The PDK used here is ASAP7 with modified .lib files: the timing, capacitance and power values were changed, while the .lef, .gds and wire RC files are unchanged. All results below are for the modified .lib, and differ from what the original PDK gives.

[config.mk]
export PLATFORM = asap7
export DESIGN_NAME = tick_scheduler_flat
export DESIGN_NICKNAME = d
export VERILOG_FILES = /design/src/rtl/tick_scheduler_pkg.sv /design/src/rtl/tick_scheduler_if.sv /design/src/rtl/tick_scheduler_chan.sv /design/src/rtl/tick_scheduler.sv /design/src/flat_wrapper.sv
export SDC_FILE = /design/constraint.sdc
export NUM_CORES = 1
export LEC_CHECK = 0
export BC_NLDM_LIB_FILES = /design/modified/asap7sc7p5t_AO_RVT_FF_nldm_211120.lib /design/modified/asap7sc7p5t_INVBUF_RVT_FF_nldm_220122.lib /design/modified/asap7sc7p5t_OA_RVT_FF_nldm_211120.lib /design/modified/asap7sc7p5t_SIMPLE_RVT_FF_nldm_211120.lib /design/modified/asap7sc7p5t_SEQ_RVT_FF_nldm_220123.lib
export BUFFER_PORTS_ARGS = -buffer_cell BUFx2_ASAP7_75t_R
export CAP_MARGIN = 5
export CORE_MARGIN = 1.5
export CORE_UTILIZATION = 37
export CORNER = BC
export CTS_CLUSTER_SIZE = 16
export DETAILED_ROUTE_END_ITERATION = 10
export SYNTH_ARGS = -nofsm -noshare
export SYNTH_HDL_FRONTEND = slang
export SYNTH_HIERARCHICAL = 1
export SYNTH_MINIMUM_KEEP_SIZE = 0
export SYNTH_SLANG_ARGS = --single-unit
export TNS_END_PERCENT = 10
[constraint.sdc]
# times in ps, capacitances in fF
create_clock -name clk -period 1070 [get_ports clk]
set_clock_uncertainty 5 [all_clocks]
set_input_delay 160.5 -clock clk [delete_from_list [all_inputs] [get_ports clk]]
set_output_delay 160.5 -clock clk [all_outputs]
set_load 0.5 [all_outputs]
[src/rtl/tick_scheduler_pkg.sv]
// Shared types and constants for the tick scheduler: channel states, run modes
// and an index-width helper.
package tick_scheduler_pkg;

   typedef enum logic [1:0] {
      ST_IDLE = 2'd0,
      ST_RUN  = 2'd1,
      ST_DONE = 2'd2
   } chan_state_t;

   localparam logic MODE_ONESHOT  = 1'b0;
   localparam logic MODE_PERIODIC = 1'b1;

   function automatic int unsigned idx_width(input int unsigned n);
      return (n > 1) ? $clog2(n) : 1;
   endfunction

endpackage

[src/rtl/tick_scheduler_if.sv]
// Configuration, control and strobe bundle of the tick scheduler.
interface tick_scheduler_if
   import tick_scheduler_pkg::*;
#(
   parameter int unsigned NCH  = 4,
   parameter int unsigned TAPS = 8,
   parameter int unsigned SELW = 3,
   parameter int unsigned CW   = 8
) ();

   localparam int unsigned CHW = idx_width(NCH);

   logic [TAPS-1:0] taps;
   logic            cfg_we;
   logic [CHW-1:0]  cfg_ch;
   logic [SELW-1:0] cfg_sel;
   logic            cfg_mode;
   logic [CW-1:0]   cfg_div;
   logic [NCH-1:0]  start;
   logic [NCH-1:0]  stop;
   logic [NCH-1:0]  tick;
   logic [NCH-1:0]  busy;
   logic [NCH-1:0]  done;
   logic            cfg_err;

   modport master (
      output taps, cfg_we, cfg_ch, cfg_sel, cfg_mode, cfg_div, start, stop,
      input  tick, busy, done, cfg_err
   );

   modport slave (
      input  taps, cfg_we, cfg_ch, cfg_sel, cfg_mode, cfg_div, start, stop,
      output tick, busy, done, cfg_err
   );

endinterface

[src/rtl/tick_scheduler_chan.sv]
// One scheduler channel: config registers, edge counter and IDLE/RUN/DONE FSM.
module tick_sched_chan
   import tick_scheduler_pkg::*;
#(
   parameter int unsigned SELW = 3,
   parameter int unsigned CW   = 8
) (
   input  logic            clk,
   input  logic            reset_n,
   input  logic            rise,
   input  logic            start,
   input  logic            stop,
   input  logic            wr,
   input  logic [SELW-1:0] wr_sel,
   input  logic            wr_mode,
   input  logic [CW-1:0]   wr_div,
   output logic [SELW-1:0] sel,
   output logic            tick,
   output logic            busy,
   output logic            done,
   output logic            err
);

   chan_state_t     state, state_d;
   logic [SELW-1:0] sel_d;
   logic            mode, mode_d;
   logic [CW-1:0]   div, div_d;
   logic [CW-1:0]   cnt, cnt_d;
   logic            tick_d;

   always_ff @(posedge clk) begin
      if (!reset_n) begin
         state <= ST_IDLE;
         sel   <= '0;
         mode  <= MODE_ONESHOT;
         div   <= CW'(1);
         cnt   <= '0;
         tick  <= 1'b0;
      end else begin
         state <= state_d;
         sel   <= sel_d;
         mode  <= mode_d;
         div   <= div_d;
         cnt   <= cnt_d;
         tick  <= tick_d;
      end
   end

   // A write accepted this cycle is visible to a same-cycle start through div_d.
   always_comb begin
      state_d = state;
      sel_d   = sel;
      mode_d  = mode;
      div_d   = div;
      cnt_d   = cnt;
      tick_d  = 1'b0;
      err     = 1'b0;
      if (wr) begin
         if (state == ST_IDLE) begin
            sel_d  = wr_sel;
            mode_d = wr_mode;
            div_d  = wr_div;
         end else begin
            err = 1'b1;
         end
      end
      unique case (state)
         ST_IDLE: begin
            if (start && !stop) begin
               if (div_d == '0) begin
                  err = 1'b1;
               end else begin
                  state_d = ST_RUN;
                  cnt_d   = div_d;
               end
            end
         end
         ST_RUN: begin
            if (rise) begin
               if (cnt == CW'(1)) begin
                  tick_d = 1'b1;
                  if (mode == MODE_PERIODIC) begin
                     cnt_d = div;
                  end else begin
                     state_d = ST_DONE;
                     cnt_d   = '0;
                  end
               end else begin
                  cnt_d = cnt - CW'(1);
               end
            end
         end
         ST_DONE: state_d = ST_IDLE;
         default: state_d = ST_IDLE;
      endcase
      if (stop) begin
         state_d = ST_IDLE;
         cnt_d   = '0;
         tick_d  = 1'b0;
      end
   end

   assign busy = (state != ST_IDLE);
   assign done = (state == ST_DONE);

endmodule

[src/rtl/tick_scheduler.sv]
// Multi-channel tick scheduler: tap edge detect, per-channel tap mux, config decode.
// Define TICK_SCHED_SYNC_EN to pass taps through a 2-flop synchronizer (+2 cycles latency).
module tick_scheduler
   import tick_scheduler_pkg::*;
#(
   parameter int unsigned NCH  = 4,
   parameter int unsigned TAPS = 8,
   parameter int unsigned SELW = 3,
   parameter int unsigned CW   = 8
) (
   input logic             clk,
   input logic             reset_n,
   tick_scheduler_if.slave bus
);

   localparam int unsigned CHW  = idx_width(NCH);
   localparam int unsigned SELN = 2**SELW;

   logic [TAPS-1:0] taps_s, taps_q, rise;
   logic [SELN-1:0] rise_ext;
   logic            cfg_bad, cfg_err_q;
   logic [NCH-1:0]  wr, chan_err, tick_v, busy_v, done_v;
   logic [SELW-1:0] sel_v [NCH];

`ifdef TICK_SCHED_SYNC_EN
   logic [TAPS-1:0] sync1, sync2;

   always_ff @(posedge clk) begin
      if (!reset_n) begin
         sync1 <= '0;
         sync2 <= '0;
      end else begin
         sync1 <= bus.taps;
         sync2 <= sync1;
      end
   end

   assign taps_s = sync2;
`else
   assign taps_s = bus.taps;
`endif

   always_ff @(posedge clk) begin
      if (!reset_n) begin
         taps_q    <= '0;
         cfg_err_q <= 1'b0;
      end else begin
         taps_q    <= taps_s;
         cfg_err_q <= cfg_bad || (|chan_err);
      end
   end

   assign rise = taps_s & ~taps_q;

   // Pad to the full select range so every sel value indexes a real bit.
   always_comb begin
      rise_ext           = '0;
      rise_ext[TAPS-1:0] = rise;
   end

   assign cfg_bad = bus.cfg_we && ((32'(bus.cfg_sel) >= TAPS) || (bus.cfg_div == '0));

   for (genvar i = 0; i < NCH; i++) begin : g_chan
      assign wr[i] = bus.cfg_we && !cfg_bad && (bus.cfg_ch == CHW'(i));

      tick_sched_chan #(
         .SELW (SELW),
         .CW   (CW)
      ) u_chan (
         .clk     (clk),
         .reset_n (reset_n),
         .rise    (rise_ext[sel_v[i]]),
         .start   (bus.start[i]),
         .stop    (bus.stop[i]),
         .wr      (wr[i]),
         .wr_sel  (bus.cfg_sel),
         .wr_mode (bus.cfg_mode),
         .wr_div  (bus.cfg_div),
         .sel     (sel_v[i]),
         .tick    (tick_v[i]),
         .busy    (busy_v[i]),
         .done    (done_v[i]),
         .err     (chan_err[i])
      );
   end

   assign bus.tick    = tick_v;
   assign bus.busy    = busy_v;
   assign bus.done    = done_v;
   assign bus.cfg_err = cfg_err_q;

endmodule

[src/flat_wrapper.sv]
// flat-port wrapper written by rule: the top's interface ports become plain ports
module tick_scheduler_flat import tick_scheduler_pkg::*;
#(
   parameter int unsigned NCH  = 4,
   parameter int unsigned TAPS = 8,
   parameter int unsigned SELW = 3,
   parameter int unsigned CW   = 8
)
  (clk, reset_n, bus_taps, bus_cfg_we, bus_cfg_ch, bus_cfg_sel, bus_cfg_mode, bus_cfg_div, bus_start, bus_stop, bus_tick, bus_busy, bus_done, bus_cfg_err);
  tick_scheduler_if #(.NCH(NCH), .TAPS(TAPS), .SELW(SELW), .CW(CW)) bus_i ();
  input logic clk;
  input logic reset_n;
  input wire logic [$bits(bus_i.taps)-1:0] bus_taps;
  input wire logic [$bits(bus_i.cfg_we)-1:0] bus_cfg_we;
  input wire logic [$bits(bus_i.cfg_ch)-1:0] bus_cfg_ch;
  input wire logic [$bits(bus_i.cfg_sel)-1:0] bus_cfg_sel;
  input wire logic [$bits(bus_i.cfg_mode)-1:0] bus_cfg_mode;
  input wire logic [$bits(bus_i.cfg_div)-1:0] bus_cfg_div;
  input wire logic [$bits(bus_i.start)-1:0] bus_start;
  input wire logic [$bits(bus_i.stop)-1:0] bus_stop;
  output wire logic [$bits(bus_i.tick)-1:0] bus_tick;
  output wire logic [$bits(bus_i.busy)-1:0] bus_busy;
  output wire logic [$bits(bus_i.done)-1:0] bus_done;
  output wire logic [$bits(bus_i.cfg_err)-1:0] bus_cfg_err;
  assign bus_i.taps = bus_taps;
  assign bus_i.cfg_we = bus_cfg_we;
  assign bus_i.cfg_ch = bus_cfg_ch;
  assign bus_i.cfg_sel = bus_cfg_sel;
  assign bus_i.cfg_mode = bus_cfg_mode;
  assign bus_i.cfg_div = bus_cfg_div;
  assign bus_i.start = bus_start;
  assign bus_i.stop = bus_stop;
  assign bus_tick = bus_i.tick;
  assign bus_busy = bus_i.busy;
  assign bus_done = bus_i.done;
  assign bus_cfg_err = bus_i.cfg_err;
  tick_scheduler #(.NCH(NCH), .TAPS(TAPS), .SELW(SELW), .CW(CW)) u_core (.clk(clk), .reset_n(reset_n), .bus(bus_i));
endmodule
[asap7_excerpts/config.mk]
# Excerpt of asap7/config.mk
# A value set with ?= is a default, which the design's own settings replace.
export DONT_USE_CELLS          = *x1p*_ASAP7* *xp*_ASAP7*
export DONT_USE_CELLS          += SDF* ICG*
export IO_PLACER_H             ?= M4
export IO_PLACER_V             ?= M5
export MIN_ROUTING_LAYER       ?= M2
export MIN_CLK_ROUTING_LAYER   ?= M4
export MAX_ROUTING_LAYER       ?= M7
[asap7_excerpts/tech.lef]
# Excerpt of asap7/lef/asap7_tech_1x_201209.lef
LAYER M2
  TYPE ROUTING ;
  DIRECTION HORIZONTAL ;
  WIDTH 0.018 ;
  PITCH 0.045 0.036 ;
END M2
LAYER M3
  TYPE ROUTING ;
  DIRECTION VERTICAL ;
  PITCH 0.036 ;
  WIDTH 0.018 ;
END M3
LAYER M4
  TYPE ROUTING ;
  DIRECTION HORIZONTAL ;
  PITCH 0.048 ;
  WIDTH 0.024 ;
END M4
LAYER M5
  TYPE ROUTING ;
  DIRECTION VERTICAL ;
  PITCH 0.048 ;
  WIDTH 0.024 ;
END M5
LAYER M6
  TYPE ROUTING ;
  DIRECTION HORIZONTAL ;
  PITCH 0.064 ;
  WIDTH 0.032 ;
END M6
LAYER M7
  TYPE ROUTING ;
  DIRECTION VERTICAL ;
  PITCH 0.064 ;
  WIDTH 0.032 ;
  TYPE ROUTING ;
  DIRECTION VERTICAL ;
END M7
# Excerpt of asap7/lef/asap7sc7p5t_28_R_1x_220121a.lef
SITE asap7sc7p5t
  CLASS CORE ;
  SIZE 0.054 BY 0.270 ;
END asap7sc7p5t
[asap7_excerpts/setRC.tcl]
# Excerpt of asap7/setRC.tcl
# kohm/um and fF/um, for estimates until the routed wires are extracted.
set_layer_rc -layer M2 -resistance 4.62311E-02 -capacitance 1.84542E-01
set_layer_rc -layer M3 -resistance 3.63251E-02 -capacitance 1.53955E-01
set_layer_rc -layer M4 -resistance 2.03083E-02 -capacitance 1.89434E-01
set_layer_rc -layer M5 -resistance 1.93005E-02 -capacitance 1.71593E-01
set_layer_rc -layer M6 -resistance 1.18619E-02 -capacitance 1.76146E-01
set_layer_rc -layer M7 -resistance 1.25311E-02 -capacitance 1.47030E-01
set_wire_rc -signal -resistance 3.23151E-02 -capacitance 1.73323E-01
set_wire_rc -clock -resistance 5.13971E-02 -capacitance 1.44549E-01
[asap7_excerpts/modified/cells.lib]
/* modified .lib: these are not the original PDK's values */
/* An excerpt, not the whole library; the values are the modified ones that the flow read. It holds,
   for a selection of cell families, the type with the most total area after synthesis. Some cells
   of the worst setup path after synthesis are included. Some of that path's arcs have their delay
   table, with only the index points near the path's slews and loads. Where several tables fit an
   arc's edges, the slowest sets its delay; tables that set no delay on this path are left out. The
   other tables are samples, cut to their first index points. All files have the units and
   conditions of the first. Everything else is left out. */
/* /design/modified/asap7sc7p5t_AO_RVT_FF_nldm_211120.lib (modified) */
library (asap7sc7p5t_AO_RVT_FF_nldm_211120) {
  delay_model : table_lookup;
  capacitive_load_unit (1,ff);
  leakage_power_unit : "1pW";
  time_unit : "1ps";
  voltage_unit : "1V";
  nom_voltage : 0.77;
  lu_table_template (delay_template_7x7_x1) {
    variable_1 : input_net_transition;
    variable_2 : total_output_net_capacitance;
  }
  power_lut_template (power_template_7x7_x1) {
    variable_1 : input_transition_time;
    variable_2 : total_output_net_capacitance;
  }
  cell (AO21x1_ASAP7_75t_R) {
    area : 0.08748;
    leakage_power () {
      value : 49.2091;
    }
    pin (Y) {
      direction : output;
      function : "(A1 * A2) + (B)";
      timing () {
        related_pin : "B";
        timing_sense : positive_unate;
        timing_type : combinational;
        when : "(!A1 * A2)";
        cell_fall (delay_template_7x7_x1) {
          index_1 ("5, 10, 20");
          index_2 ("0.72, 1.44");
          values ( \
            "21.5797, 24.7232", \
            "23.185, 26.331", \
            "26.1926, 29.3698" \
          );
        }
      }
      internal_power () {
        related_pin : "B";
        when : "(!A1 * !A2)";
        rise_power (power_template_7x7_x1) {
          index_1 ("5, 10");
          index_2 ("0.72, 1.44");
          values ( \
            "0.067264, 0.0704284", \
            "0.0640343, 0.0666382" \
          );
        }
      }
    }
    pin (A1) {
      direction : input;
      capacitance : 0.539407;
    }
    pin (A2) {
      direction : input;
      capacitance : 0.551731;
    }
    pin (B) {
      direction : input;
      capacitance : 0.551983;
    }
  }
}
/* /design/modified/asap7sc7p5t_INVBUF_RVT_FF_nldm_220122.lib (modified) */
library (asap7sc7p5t_INVBUF_RVT_FF_nldm_211120) {
  lu_table_template (delay_template_7x7_x1) {
    variable_1 : input_net_transition;
    variable_2 : total_output_net_capacitance;
  }
  cell (BUFx2_ASAP7_75t_R) {
    area : 0.0729;
    leakage_power () {
      value : 61.7548;
    }
    pin (Y) {
      direction : output;
      function : "A";
    }
    pin (A) {
      direction : input;
      capacitance : 0.502027;
    }
  }
  cell (BUFx6f_ASAP7_75t_R) {
    area : 0.1458;
    pin (Y) {
      direction : output;
      function : "A";
      timing () {
        related_pin : "A";
        timing_sense : positive_unate;
        timing_type : combinational;
        cell_rise (delay_template_7x7_x1) {
          index_1 ("20, 40");
          index_2 ("5.76, 11.52");
          values ( \
            "22.6101, 26.4999", \
            "27.2932, 31.2804" \
          );
        }
      }
    }
    pin (A) {
      direction : input;
      capacitance : 1.15985;
    }
  }
  cell (INVx1_ASAP7_75t_R) {
    area : 0.04374;
    leakage_power () {
      value : 18.5912;
    }
    pin (Y) {
      direction : output;
      function : "!A";
      timing () {
        related_pin : "A";
        timing_sense : negative_unate;
        timing_type : combinational;
        cell_rise (delay_template_7x7_x1) {
          index_1 ("5, 10");
          index_2 ("0.72, 1.44");
          values ( \
            "4.83918, 6.67921", \
            "6.21629, 8.24607" \
          );
        }
      }
    }
    pin (A) {
      direction : input;
      capacitance : 0.519624;
    }
  }
}
/* /design/modified/asap7sc7p5t_OA_RVT_FF_nldm_211120.lib (modified) */
library (asap7sc7p5t_OA_RVT_FF_nldm_211120) {
  lu_table_template (delay_template_7x7_x1) {
    variable_1 : input_net_transition;
    variable_2 : total_output_net_capacitance;
  }
  cell (OA21x2_ASAP7_75t_R) {
    area : 0.10206;
    pin (Y) {
      direction : output;
      function : "(A1 * B) + (A2 * B)";
      timing () {
        related_pin : "A2";
        timing_sense : positive_unate;
        timing_type : combinational;
        cell_fall (delay_template_7x7_x1) {
          index_1 ("10, 20");
          index_2 ("1.44, 2.88");
          values ( \
            "18.4708, 20.9291", \
            "21.5007, 23.9709" \
          );
        }
      }
    }
    pin (A1) {
      direction : input;
      capacitance : 0.488502;
    }
    pin (A2) {
      direction : input;
      capacitance : 0.512307;
    }
    pin (B) {
      direction : input;
      capacitance : 0.502694;
    }
  }
  cell (OAI21x1_ASAP7_75t_R) {
    area : 0.11664;
    leakage_power () {
      value : 78.7542;
    }
    pin (Y) {
      direction : output;
      function : "(!A1 * !A2) + (!B)";
    }
    pin (A1) {
      direction : input;
      capacitance : 0.978976;
    }
    pin (A2) {
      direction : input;
      capacitance : 0.852347;
    }
    pin (B) {
      direction : input;
      capacitance : 1.08932;
    }
  }
}
/* /design/modified/asap7sc7p5t_SIMPLE_RVT_FF_nldm_211120.lib (modified) */
library (asap7sc7p5t_SIMPLE_RVT_FF_nldm_250407) {
  lu_table_template (delay_template_7x7) {
    variable_1 : input_net_transition;
    variable_2 : total_output_net_capacitance;
  }
  power_lut_template (power_template_7x7) {
    variable_1 : input_transition_time;
    variable_2 : total_output_net_capacitance;
  }
  cell (AND3x1_ASAP7_75t_R) {
    area : 0.08748;
    pin (Y) {
      direction : output;
      function : "(A * B * C)";
      timing () {
        related_pin : "C";
        timing_sense : positive_unate;
        timing_type : combinational;
        cell_fall (delay_template_7x7) {
          index_1 ("5, 10");
          index_2 ("0.72, 1.44");
          values ( \
            "12.221, 14.3114", \
            "14.0199, 16.1075" \
          );
        }
      }
    }
    pin (A) {
      direction : input;
      capacitance : 0.476925;
    }
    pin (B) {
      direction : input;
      capacitance : 0.447086;
    }
    pin (C) {
      direction : input;
      capacitance : 0.471154;
    }
  }
  cell (AND4x1_ASAP7_75t_R) {
    area : 0.10206;
    cell_leakage_power : 37.7264;
    leakage_power () {
      value : 37.7264;
    }
    pin (Y) {
      direction : output;
      function : "(A * B * C * D)";
    }
    pin (A) {
      direction : input;
      capacitance : 0.480041;
    }
    pin (B) {
      direction : input;
      capacitance : 0.448117;
    }
    pin (C) {
      direction : input;
      capacitance : 0.446841;
    }
    pin (D) {
      direction : input;
      capacitance : 0.459941;
    }
  }
  cell (NAND2x1_ASAP7_75t_R) {
    area : 0.08748;
    cell_leakage_power : 47.4648;
    leakage_power () {
      value : 47.4648;
    }
    pin (Y) {
      direction : output;
      function : "(!A) + (!B)";
      internal_power () {
        related_pin : "B";
        rise_power (power_template_7x7) {
          index_1 ("5, 10, 20");
          index_2 ("0.72, 1.44");
          values ( \
            "0.196834, 0.215203", \
            "0.179524, 0.195461", \
            "0.173405, 0.182939" \
          );
        }
      }
    }
    pin (A) {
      direction : input;
      capacitance : 0.992662;
    }
    pin (B) {
      direction : input;
      capacitance : 0.994106;
    }
  }
  cell (NAND3x2_ASAP7_75t_R) {
    area : 0.2916;
    pin (Y) {
      direction : output;
      function : "(!A) + (!B) + (!C)";
      timing () {
        related_pin : "C";
        timing_sense : negative_unate;
        timing_type : combinational;
        cell_rise (delay_template_7x7) {
          index_1 ("5, 10, 20");
          index_2 ("1.44, 2.88");
          values ( \
            "12.3388, 14.6953", \
            "14.1569, 16.5364", \
            "17.9514, 20.3572" \
          );
        }
      }
    }
    pin (A) {
      direction : input;
      capacitance : 2.65981;
    }
    pin (B) {
      direction : input;
      capacitance : 2.59526;
    }
    pin (C) {
      direction : input;
      capacitance : 2.40792;
    }
  }
  cell (NOR2x1_ASAP7_75t_R) {
    area : 0.08748;
    cell_leakage_power : 39.4507;
    leakage_power () {
      value : 39.4507;
    }
    pin (Y) {
      direction : output;
      function : "(!A * !B)";
      timing () {
        related_pin : "A";
        timing_sense : negative_unate;
        timing_type : combinational;
        cell_fall (delay_template_7x7) {
          index_1 ("10, 20");
          index_2 ("0.72, 1.44");
          values ( \
            "7.28815, 8.83788", \
            "9.26091, 11.2254" \
          );
        }
      }
    }
    pin (A) {
      direction : input;
      capacitance : 0.926024;
    }
    pin (B) {
      direction : input;
      capacitance : 0.938561;
    }
  }
  cell (OR3x1_ASAP7_75t_R) {
    area : 0.08748;
    cell_leakage_power : 46.5963;
    leakage_power () {
      value : 46.5963;
    }
    pin (Y) {
      direction : output;
      function : "(A) + (B) + (C)";
    }
    pin (A) {
      direction : input;
      capacitance : 0.444513;
    }
    pin (B) {
      direction : input;
      capacitance : 0.416967;
    }
    pin (C) {
      direction : input;
      capacitance : 0.439462;
    }
  }
  cell (OR5x1_ASAP7_75t_R) {
    area : 0.11664;
    pin (Y) {
      direction : output;
      function : "(A) + (B) + (C) + (D) + (E)";
      timing () {
        related_pin : "E";
        timing_sense : positive_unate;
        timing_type : combinational;
        cell_rise (delay_template_7x7) {
          index_1 ("20, 40, 80");
          index_2 ("0.72, 1.44");
          values ( \
            "27.7171, 31.0644", \
            "34.3989, 37.7843", \
            "43.168, 46.6746" \
          );
        }
      }
    }
    pin (A) {
      direction : input;
      capacitance : 0.385791;
    }
    pin (B) {
      direction : input;
      capacitance : 0.355285;
    }
    pin (C) {
      direction : input;
      capacitance : 0.353922;
    }
    pin (D) {
      direction : input;
      capacitance : 0.354198;
    }
    pin (E) {
      direction : input;
      capacitance : 0.381921;
    }
  }
  cell (XNOR2x2_ASAP7_75t_R) {
    area : 0.16038;
    cell_leakage_power : 120.405;
    leakage_power () {
      value : 120.405;
    }
    pin (Y) {
      direction : output;
      function : "(A * B) + (!A * !B)";
      timing () {
        related_pin : "A";
        timing_sense : non_unate;
        timing_type : combinational;
        cell_rise (delay_template_7x7) {
          index_1 ("5, 10, 20");
          index_2 ("1.44, 2.88");
          values ( \
            "23.2235, 25.763", \
            "24.5176, 27.0631", \
            "26.7824, 29.3247" \
          );
        }
      }
    }
    pin (A) {
      direction : input;
      capacitance : 1.10388;
    }
    pin (B) {
      direction : input;
      capacitance : 1.03463;
    }
  }
}
/* /design/modified/asap7sc7p5t_SEQ_RVT_FF_nldm_220123.lib (modified) */
library (asap7sc7p5t_SEQ_RVT_FF_nldm_220123) {
  lu_table_template (delay_template_7x7) {
    variable_1 : input_net_transition;
    variable_2 : total_output_net_capacitance;
  }
  power_lut_template (passive_power_template_7x1) {
    variable_1 : input_transition_time;
  }
  cell (DFFHQNx1_ASAP7_75t_R) {
    area : 0.2916;
    leakage_power () {
      value : 93.4328;
    }
    pin (QN) {
      direction : output;
      function : "IQN";
      timing () {
        related_pin : "CLK";
        timing_sense : non_unate;
        timing_type : rising_edge;
        cell_rise (delay_template_7x7) {
          index_1 ("5, 10");
          index_2 ("0.72, 1.44, 2.88");
          values ( \
            "37.1304, 40.7948, 46.7862", \
            "38.8606, 42.4812, 48.4794" \
          );
        }
      }
    }
    pin (CLK) {
      direction : input;
      capacitance : 0.53245;
      internal_power () {
        when : "(!D * !QN)";
        fall_power (passive_power_template_7x1) {
          index_1 ("5, 10, 20");
          values ( \
            "0.605849, 0.600958, 0.596606" \
          );
        }
      }
    }
    pin (D) {
      direction : input;
      capacitance : 0.633777;
    }
    ff (IQN,IQNN) {
      clocked_on : "CLK";
      next_state : "!D";
    }
  }
}
# results with the modified .lib
### Word-level counts from Yosys, hierarchy flattened

Cells that the tools add are included.

* bits in registers: 101
* input port bits: 33
* output and inout port bits: 13
* logic and storage cells: 223

* add/sub/neg operators: 4
* $lt $le $gt $ge: 4
* equality and inequality tests: 35
* multiplexer cells: 88
* bitwise operators: 11
* reduce and logical (&&, ||, !) cells: 55

Operators with widths (number)
* two-way mux 8 bit: 28
* one-hot mux 8 bit (2 select lines): 4
* logical NOT 8 bit: 5
* two-way mux 2 bit: 20
* == test 8 x 1 -> 1 bit, second input constant: 4
* inequality test 2 bit, second input constant: 16
* subtractor 8 x 1 -> 8 bit, second input constant: 4
* two-way mux 1 bit: 28
* AND reduction 5 bit: 4
* OR reduction 4 bit: 5
* < comparator 3 x 4 -> 1 bit, second input constant: 4
* one-hot mux 2 bit (2 select lines): 4
* AND reduction 4 bit: 4
* nonzero test 2 bit: 8
* binary-select mux 1 bit (select 3 bit): 4
* == test 2 bit, second input constant: 6
* == test 2 x 1 -> 1 bit, second input constant: 5
* logical AND 1 bit: 10
* logical NOT 2 bit: 5
* NOT 1 bit: 9
* bitwise AND 8 bit: 1
* inequality test 2 x 1 -> 1 bit, second input constant: 4
* NOT 8 bit: 1
* AND reduction 2 bit: 4
* 3 further kinds: 10

### Depth between registers and ports, before layout

* depth after elaboration: 12
* depth in mapped cells: 13
* gate-level depth less buffers: 11

### Modules after synthesis

Netlist, hierarchy kept.

Modules (own cells, without submodules)
* tick_sched_chan at u_core.g_chan[0].u_chan ...: instances 2, cells an instance 180, area an instance 21.797 um^2, seq. area each 6.707 um^2
* tick_sched_chan at u_core.g_chan[2].u_chan ...: instances 2, cells an instance 176, area an instance 21.083 um^2, seq. area each 6.707 um^2
* tick_scheduler: instances 1, cells an instance 96, area an instance 10.031 um^2, seq. area each 2.624 um^2

### Least setup slack after synthesis

Ideal clock, no wire load.

* path type: input to register
* start: input port bus_cfg_div[7]
* end: register u_core.cfg_err_q, in the netlist u_core/bus.cfg_err
* setup time: 6.4 ps
* data arrival time: 469.8 ps
* data required time: 1058.6 ps
* setup slack: 588.9 ps
* stages on the path: 13
* buffers on the path: 2
* cell sequence: OR4x1 -> OA21x2 -> AND3x1 -> BUFx6f -> NAND3x2 -> OR5x1 -> AO221x2 -> BUFx6f -> NOR2x1 -> AO21x1 -> OR4x1 -> AO21x1 -> AND2x4

* longest elaborated chain between the ends: 12
* elaborated cells between the ends (all ways): 38
* classes of those cells: mux: 24; reduce/logical: 14

RTL lines
* start: declaration: line flat_wrapper.sv:18 `input wire logic [$bits(bus_i.cfg_div)-1:0] bus_cfg_div;`
* logical NOT 8 bit *: line tick_scheduler.sv:61 `assign cfg_bad = bus.cfg_we && ((32'(bus.cfg_sel) >= TAPS) || (bus.cfg_div == '0));`
* logical AND 1 bit *: line tick_scheduler.sv:61
* logical NOT 1 bit *: line tick_scheduler.sv:64 `assign wr[i] = bus.cfg_we && !cfg_bad && (bus.cfg_ch == CHW'(i));`
* logical AND 1 bit * (2 in series): line tick_scheduler.sv:64
* net u_core.wr[1]: line tick_scheduler.sv:22 `logic [NCH-1:0] wr, chan_err, tick_v, busy_v, done_v;`
* two-way mux 8 bit: line tick_scheduler_chan.sv:58 `if (wr) begin`
* logical NOT 8 bit: line tick_scheduler_chan.sv:70 `if (div_d == '0) begin`
* two-way mux 1 bit: line tick_scheduler_chan.sv:70
* two-way mux 1 bit: line tick_scheduler_chan.sv:69 `if (start && !stop) begin`
* two-way mux 1 bit *: line tick_scheduler_chan.sv:67 `unique case (state)`
* net u_core.chan_err[1]: line tick_scheduler.sv:22
* OR reduction 4 bit *: line tick_scheduler.sv:49 `cfg_err_q <= cfg_bad || (|chan_err);`
* logical OR 1 bit *: line tick_scheduler.sv:49
* end signal: assignment: line tick_scheduler.sv:49
* end: declaration: line tick_scheduler.sv:21 `logic cfg_bad, cfg_err_q;`

Mark *: on every way through the listed nets, which the timed path passes. The rest lies on a longest branch.
A chain may end at the register's enable or synchronous reset.

### Final worst setup path

* start: input port bus_cfg_div[1]
* end: register u_core.cfg_err_q, in the netlist u_core/bus.cfg_err

Same word-level chain as after synthesis.

### Cells and area after synthesis, for the excerpt's cell types

Instances and area
* DFFHQNx1: number 101, area 29.452 um^2
* AO21x1: number 73, area 6.386 um^2
* NAND2x1: number 64, area 5.599 um^2
* AND4x1: number 54, area 5.511 um^2
* AND3x1: number 58, area 5.074 um^2
* INVx1: number 97, area 4.243 um^2
* BUFx2: number 43, area 3.135 um^2
* OAI21x1: number 24, area 2.799 um^2
* OA21x2: number 25, area 2.552 um^2
* NOR2x1: number 29, area 2.537 um^2
* XNOR2x2: number 14, area 2.245 um^2
* OR3x1: number 24, area 2.100 um^2
* BUFx6f: number 10, area 1.458 um^2
* OR5x1: number 12, area 1.400 um^2
* NAND3x2: number 4, area 1.166 um^2
* other types (17): number 176, area 20.135 um^2
* total: number 808, area 95.791 um^2

### Cell delays on the worst setup path before layout

Ideal clock, no wire load.

* path type: input to register
* input arrival: 160.5 ps

Arc by arc
* OR4x1: arc D->Y, transitions fall->fall, slew at the input 0.0 ps, fanout 2, load 1.45 fF, cell delay 39.7 ps
* OA21x2: arc A2->Y, transitions fall->fall, slew at the input 19.8 ps, fanout 4, load 1.85 fF, cell delay 22.1 ps
* AND3x1: arc C->Y, transitions fall->fall, slew at the input 9.4 ps, fanout 1, load 1.16 fF, cell delay 15.1 ps
* BUFx6f: arc A->Y, transitions fall->fall, slew at the input 8.7 ps, fanout 9, load 5.94 fF, cell delay 19.5 ps
* NAND3x2: arc C->Y, transitions fall->rise, slew at the input 11.3 ps, fanout 4, load 2.26 fF, cell delay 16.0 ps
* OR5x1: arc E->Y, transitions rise->rise, slew at the input 22.5 ps, fanout 1, load 0.42 fF, cell delay 27.2 ps
* AO221x2: arc A2->Y, transitions rise->rise, slew at the input 9.7 ps, fanout 3, load 3.63 fF, cell delay 41.4 ps
* BUFx6f: arc A->Y, transitions rise->rise, slew at the input 25.1 ps, fanout 10, load 6.09 fF, cell delay 24.0 ps
* NOR2x1: arc A->Y, transitions rise->fall, slew at the input 13.2 ps, fanout 1, load 0.55 fF, cell delay 7.5 ps
* AO21x1: arc B->Y, transitions fall->fall, slew at the input 7.6 ps, fanout 1, load 0.43 fF, cell delay 21.1 ps
* OR4x1: arc D->Y, transitions fall->fall, slew at the input 8.7 ps, fanout 1, load 0.55 fF, cell delay 36.6 ps
* AO21x1: arc B->Y, transitions fall->fall, slew at the input 13.0 ps, fanout 1, load 0.79 fF, cell delay 24.4 ps
* AND2x4: arc B->Y, transitions fall->fall, slew at the input 10.9 ps, fanout 1, load 0.63 fF, cell delay 14.6 ps

* data arrival time: 469.8 ps
* data required time: 1058.6 ps
* setup slack: 588.9 ps

# results with the modified .lib
==> results.sh <==
export IMPL_ys_warn_count=37
export IMPL_hp_class="reg2reg"
export IMPL_root_buffer="BUFx4"
export IMPL_path_clk_slew_ps=31
export IMPL_core_sq_um=255
export IMPL_synth_area_leader_cell="DFFHQNx1"
export IMPL_cts_tree="built"
export IMPL_drt_total_wl_microns=2130
export IMPL_wl_m2_microns=921
export IMPL_dp_slack_ps=501
export IMPL_status="finished clean"
export IMPL_dpl_hpwl_microns=1580
export IMPL_clock_sinks=101
export IMPL_relSlewSlack=0.544
export IMPL_top_layer="M5"
export IMPL_routabilityCongestion=0.561
export IMPL_grt_pass1_vias=6354
export IMPL_htreeDepth=3
export IMPL_via_per_inst=7.66
export IMPL_dieArea_sq_um=364
export IMPL_final_max_slew_viol_count=0
export IMPL_drive_gt1_frac=0.274
export IMPL_rows=59
export IMPL_crit_type="in2reg"
export IMPL_hold_start="u_core/g_chan[2].u_chan/div[2]"
export IMPL_cts_made_buffers=9
export IMPL_remaining_drc_errors=0
export IMPL_cpPeakStageDelay_ps=58
export IMPL_grt_max_degree=62
export IMPL_start_kind="input pin"
export IMPL_n_antenna_cell=0
export IMPL_ir_drop_mv=0.826
export IMPL_startpoint="bus_cfg_div[1]"
export IMPL_maxCapViolations=0
export IMPL_p_leak_nw=43.0
export IMPL_crit_path_max_fanout=22
export IMPL_critPathArrivalTime_ps=557
export IMPL_worst_pin_slew_ps=146
export IMPL_start_util=0.375
export IMPL_cp_end_kind="register"
export IMPL_synth_flop_cell="DFFHQNx1"
export IMPL_dr_wl_m3_microns=1010
export IMPL_grt_overflow=0
export IMPL_post_cts_setup_buffers=0
export IMPL_syn2layout_area_growth_pct=4.66
export IMPL_crit_required_ps=1132
export IMPL_rsz0062_at_grt="no"
export IMPL_synthArstFlopShare=0
export IMPL_final_common_cell="DFFHQNx1"
export IMPL_timing_final_crit_share=0.462
export IMPL_ant_nets=0
export IMPL_clk_path_buf_depth=2
export IMPL_synthCells=808
export IMPL_ys_seq_area_frac=0.307
export IMPL_m4WireLength_microns=165
export IMPL_vias=7147
export IMPL_period_needed_ps=495
export IMPL_track_usage=0.0696
export IMPL_wl_per_cell_microns=2.28
export IMPL_setup_viol=0
export IMPL_synthDistinctLibCells=32
export IMPL_syn_area_sq_um=95.8
export IMPL_syn_nets=841
export IMPL_r2r_start="u_core/g_chan[2].u_chan/state[1]"
export IMPL_fmax_mhz=2020
export IMPL_synthTopCellsByArea="DFFHQNx1 31%, AO21x1 6.7%, NAND2x1 5.8%"
export IMPL_cp_slowest_cell="AO221x2"
export IMPL_ios=46
export IMPL_ys_ff_latch=101
export IMPL_port_buffers=45
export IMPL_hold_viol_final=0
export IMPL_drt_iter0_drc=225
export IMPL_cp_num_buf_inv=1
export IMPL_insertion_delay_ps=69
export IMPL_cts_resized=0
export IMPL_synth_area_per_cell_sq_um=0.119
export IMPL_layout_common_cells="101 x DFFHQNx1, 98 x INVx1, 73 x AO21x1"
export IMPL_worstPathCellList="BUFx2 -> OR4x1 -> OA21x2 -> AND3x1 -> NAND3x2 -> OR5x1 -> AO221x2 -> NOR2x1 -> AO21x1 -> OR4x1 -> AO21x1 -> AND2x4"
export IMPL_finalSetupTns_ps=0
export IMPL_synthDominantCellAreaShare=0.307
export IMPL_cts_hold_buf=0
export IMPL_dieWidth_microns=19.1
export IMPL_die_y_microns=19.1
export IMPL_grt_pass1_wl_microns=3310
export IMPL_path_delay_family="simple AND/OR/NAND/NOR gates"
export IMPL_dr_pass1_iters=4
export IMPL_setup_slack_ps=575
export IMPL_power_density_mw_per_mm2=2490
export IMPL_final_net_count=843
==> power by group <==
group | internal, mW | switching [mW] | total [mW]
Combinational | 0.0174 | 0.0274 | 0.0449
Clock | 0.0255 | 0.0515 | 0.0770
Sequential | 0.123 | 0.00468 | 0.127
Total | 0.166 | 0.0836 | 0.249
==> logic make-up (layout without fill, tap and decap cells) <==
kind of cell,Yosys count,in the layout,share of synthesized area
compound gates,184,184,0.216
xor+xnor,20,20,0.0335
buf+inv,156,163,0.0965
flops,101,101,0.307
simple gates,347,347,0.347
==> flip-flops by register name (all words and copies together), names as in the netlist <==
name	count
u_core/g_chan.u_chan/tick	4
u_core/g_chan.u_chan/div	32
u_core/g_chan.u_chan/state	8
u_core/g_chan.u_chan/sel	12
u_core/g_chan.u_chan/cnt	32
u_core/taps_q	8
u_core/bus.cfg_err	1
u_core/g_chan.u_chan/mode	4
==> cells in the mapped netlist, drive strengths merged (14+ instances only) <==
cell    count
AND2       57
AND3       58
NOR2       29
XNOR2      14
OAI21      24
NAND2      66
DFFHQN    101
BUF        55
AND4       58
INV       101
OR3        24
OA21       25
OR4        19
AO221      18
OA211      20
AO21       77
==> stage by stage <==
| stage | utilization | hold slack [ps] | total power [mW] | area, sq um | instances |
|---|---|---|---|---|---|
| 3_5_place_dp | 0.383 | 45.5 | 0.176 | 97.8 | 917 |
| 4_1_cts | 0.392 | 47.2 | 0.250 | 100 | 933 |
| 5_1_grt | 0.392 | 49.4 | 0.257 | 100 | 933 |
| 3_3_place_gp | 0.383 | 44.9 | 0.177 | 97.8 | 917 |
| 2_1_floorplan | - | 43.3 | 0.168 | 95.8 | 808 |
| 6_report | 0.392 | 47.8 | 0.249 | 100 | 933 |
==> worst reg2reg max path: stages (launching register included) <==
cell      delay, ps
DFFHQNx1         78
NAND3x2          65
OR5x1            46
AO221x2          57
NOR2x1           14
AO21x1           25
OR4x1            33
AO21x1           25
AND2x4           15
==> final cells by class <==
type                       count  area, sq um
inverter                     101         4.48
tap                          118         3.44
clock inverter                 4        0.539
multi-input combinational    551         57.1
timing repair buffer          46         3.37
sequential                   101         29.5
clock buffer                  12         1.88
fill                        1329          155
==> worst paths after layout <==
check                                    to  slack, ps  cells after the start
max                      u_core/bus.cfg_err        575                     12
max reg2reg              u_core/bus.cfg_err        708                      8
min reg2reg  u_core/g_chan[2].u_chan/div[2]         48                      2
min          u_core/g_chan[2].u_chan/div[2]         48                      2
==> routing by layer <==
| layer | global-route usage | up-vias |
|---|---|---|
| M3 | 0.132 | 340 |
| M2 | 0.174 | 3942 |
| M6 | 0 | 0 |
| M4 | 0.0203 | 32 |
| M5 | 0.0130 | 0 |
| M7 | 0 | - |
| M1 | - | 2833 |
(Power assumes the default switching activity.)
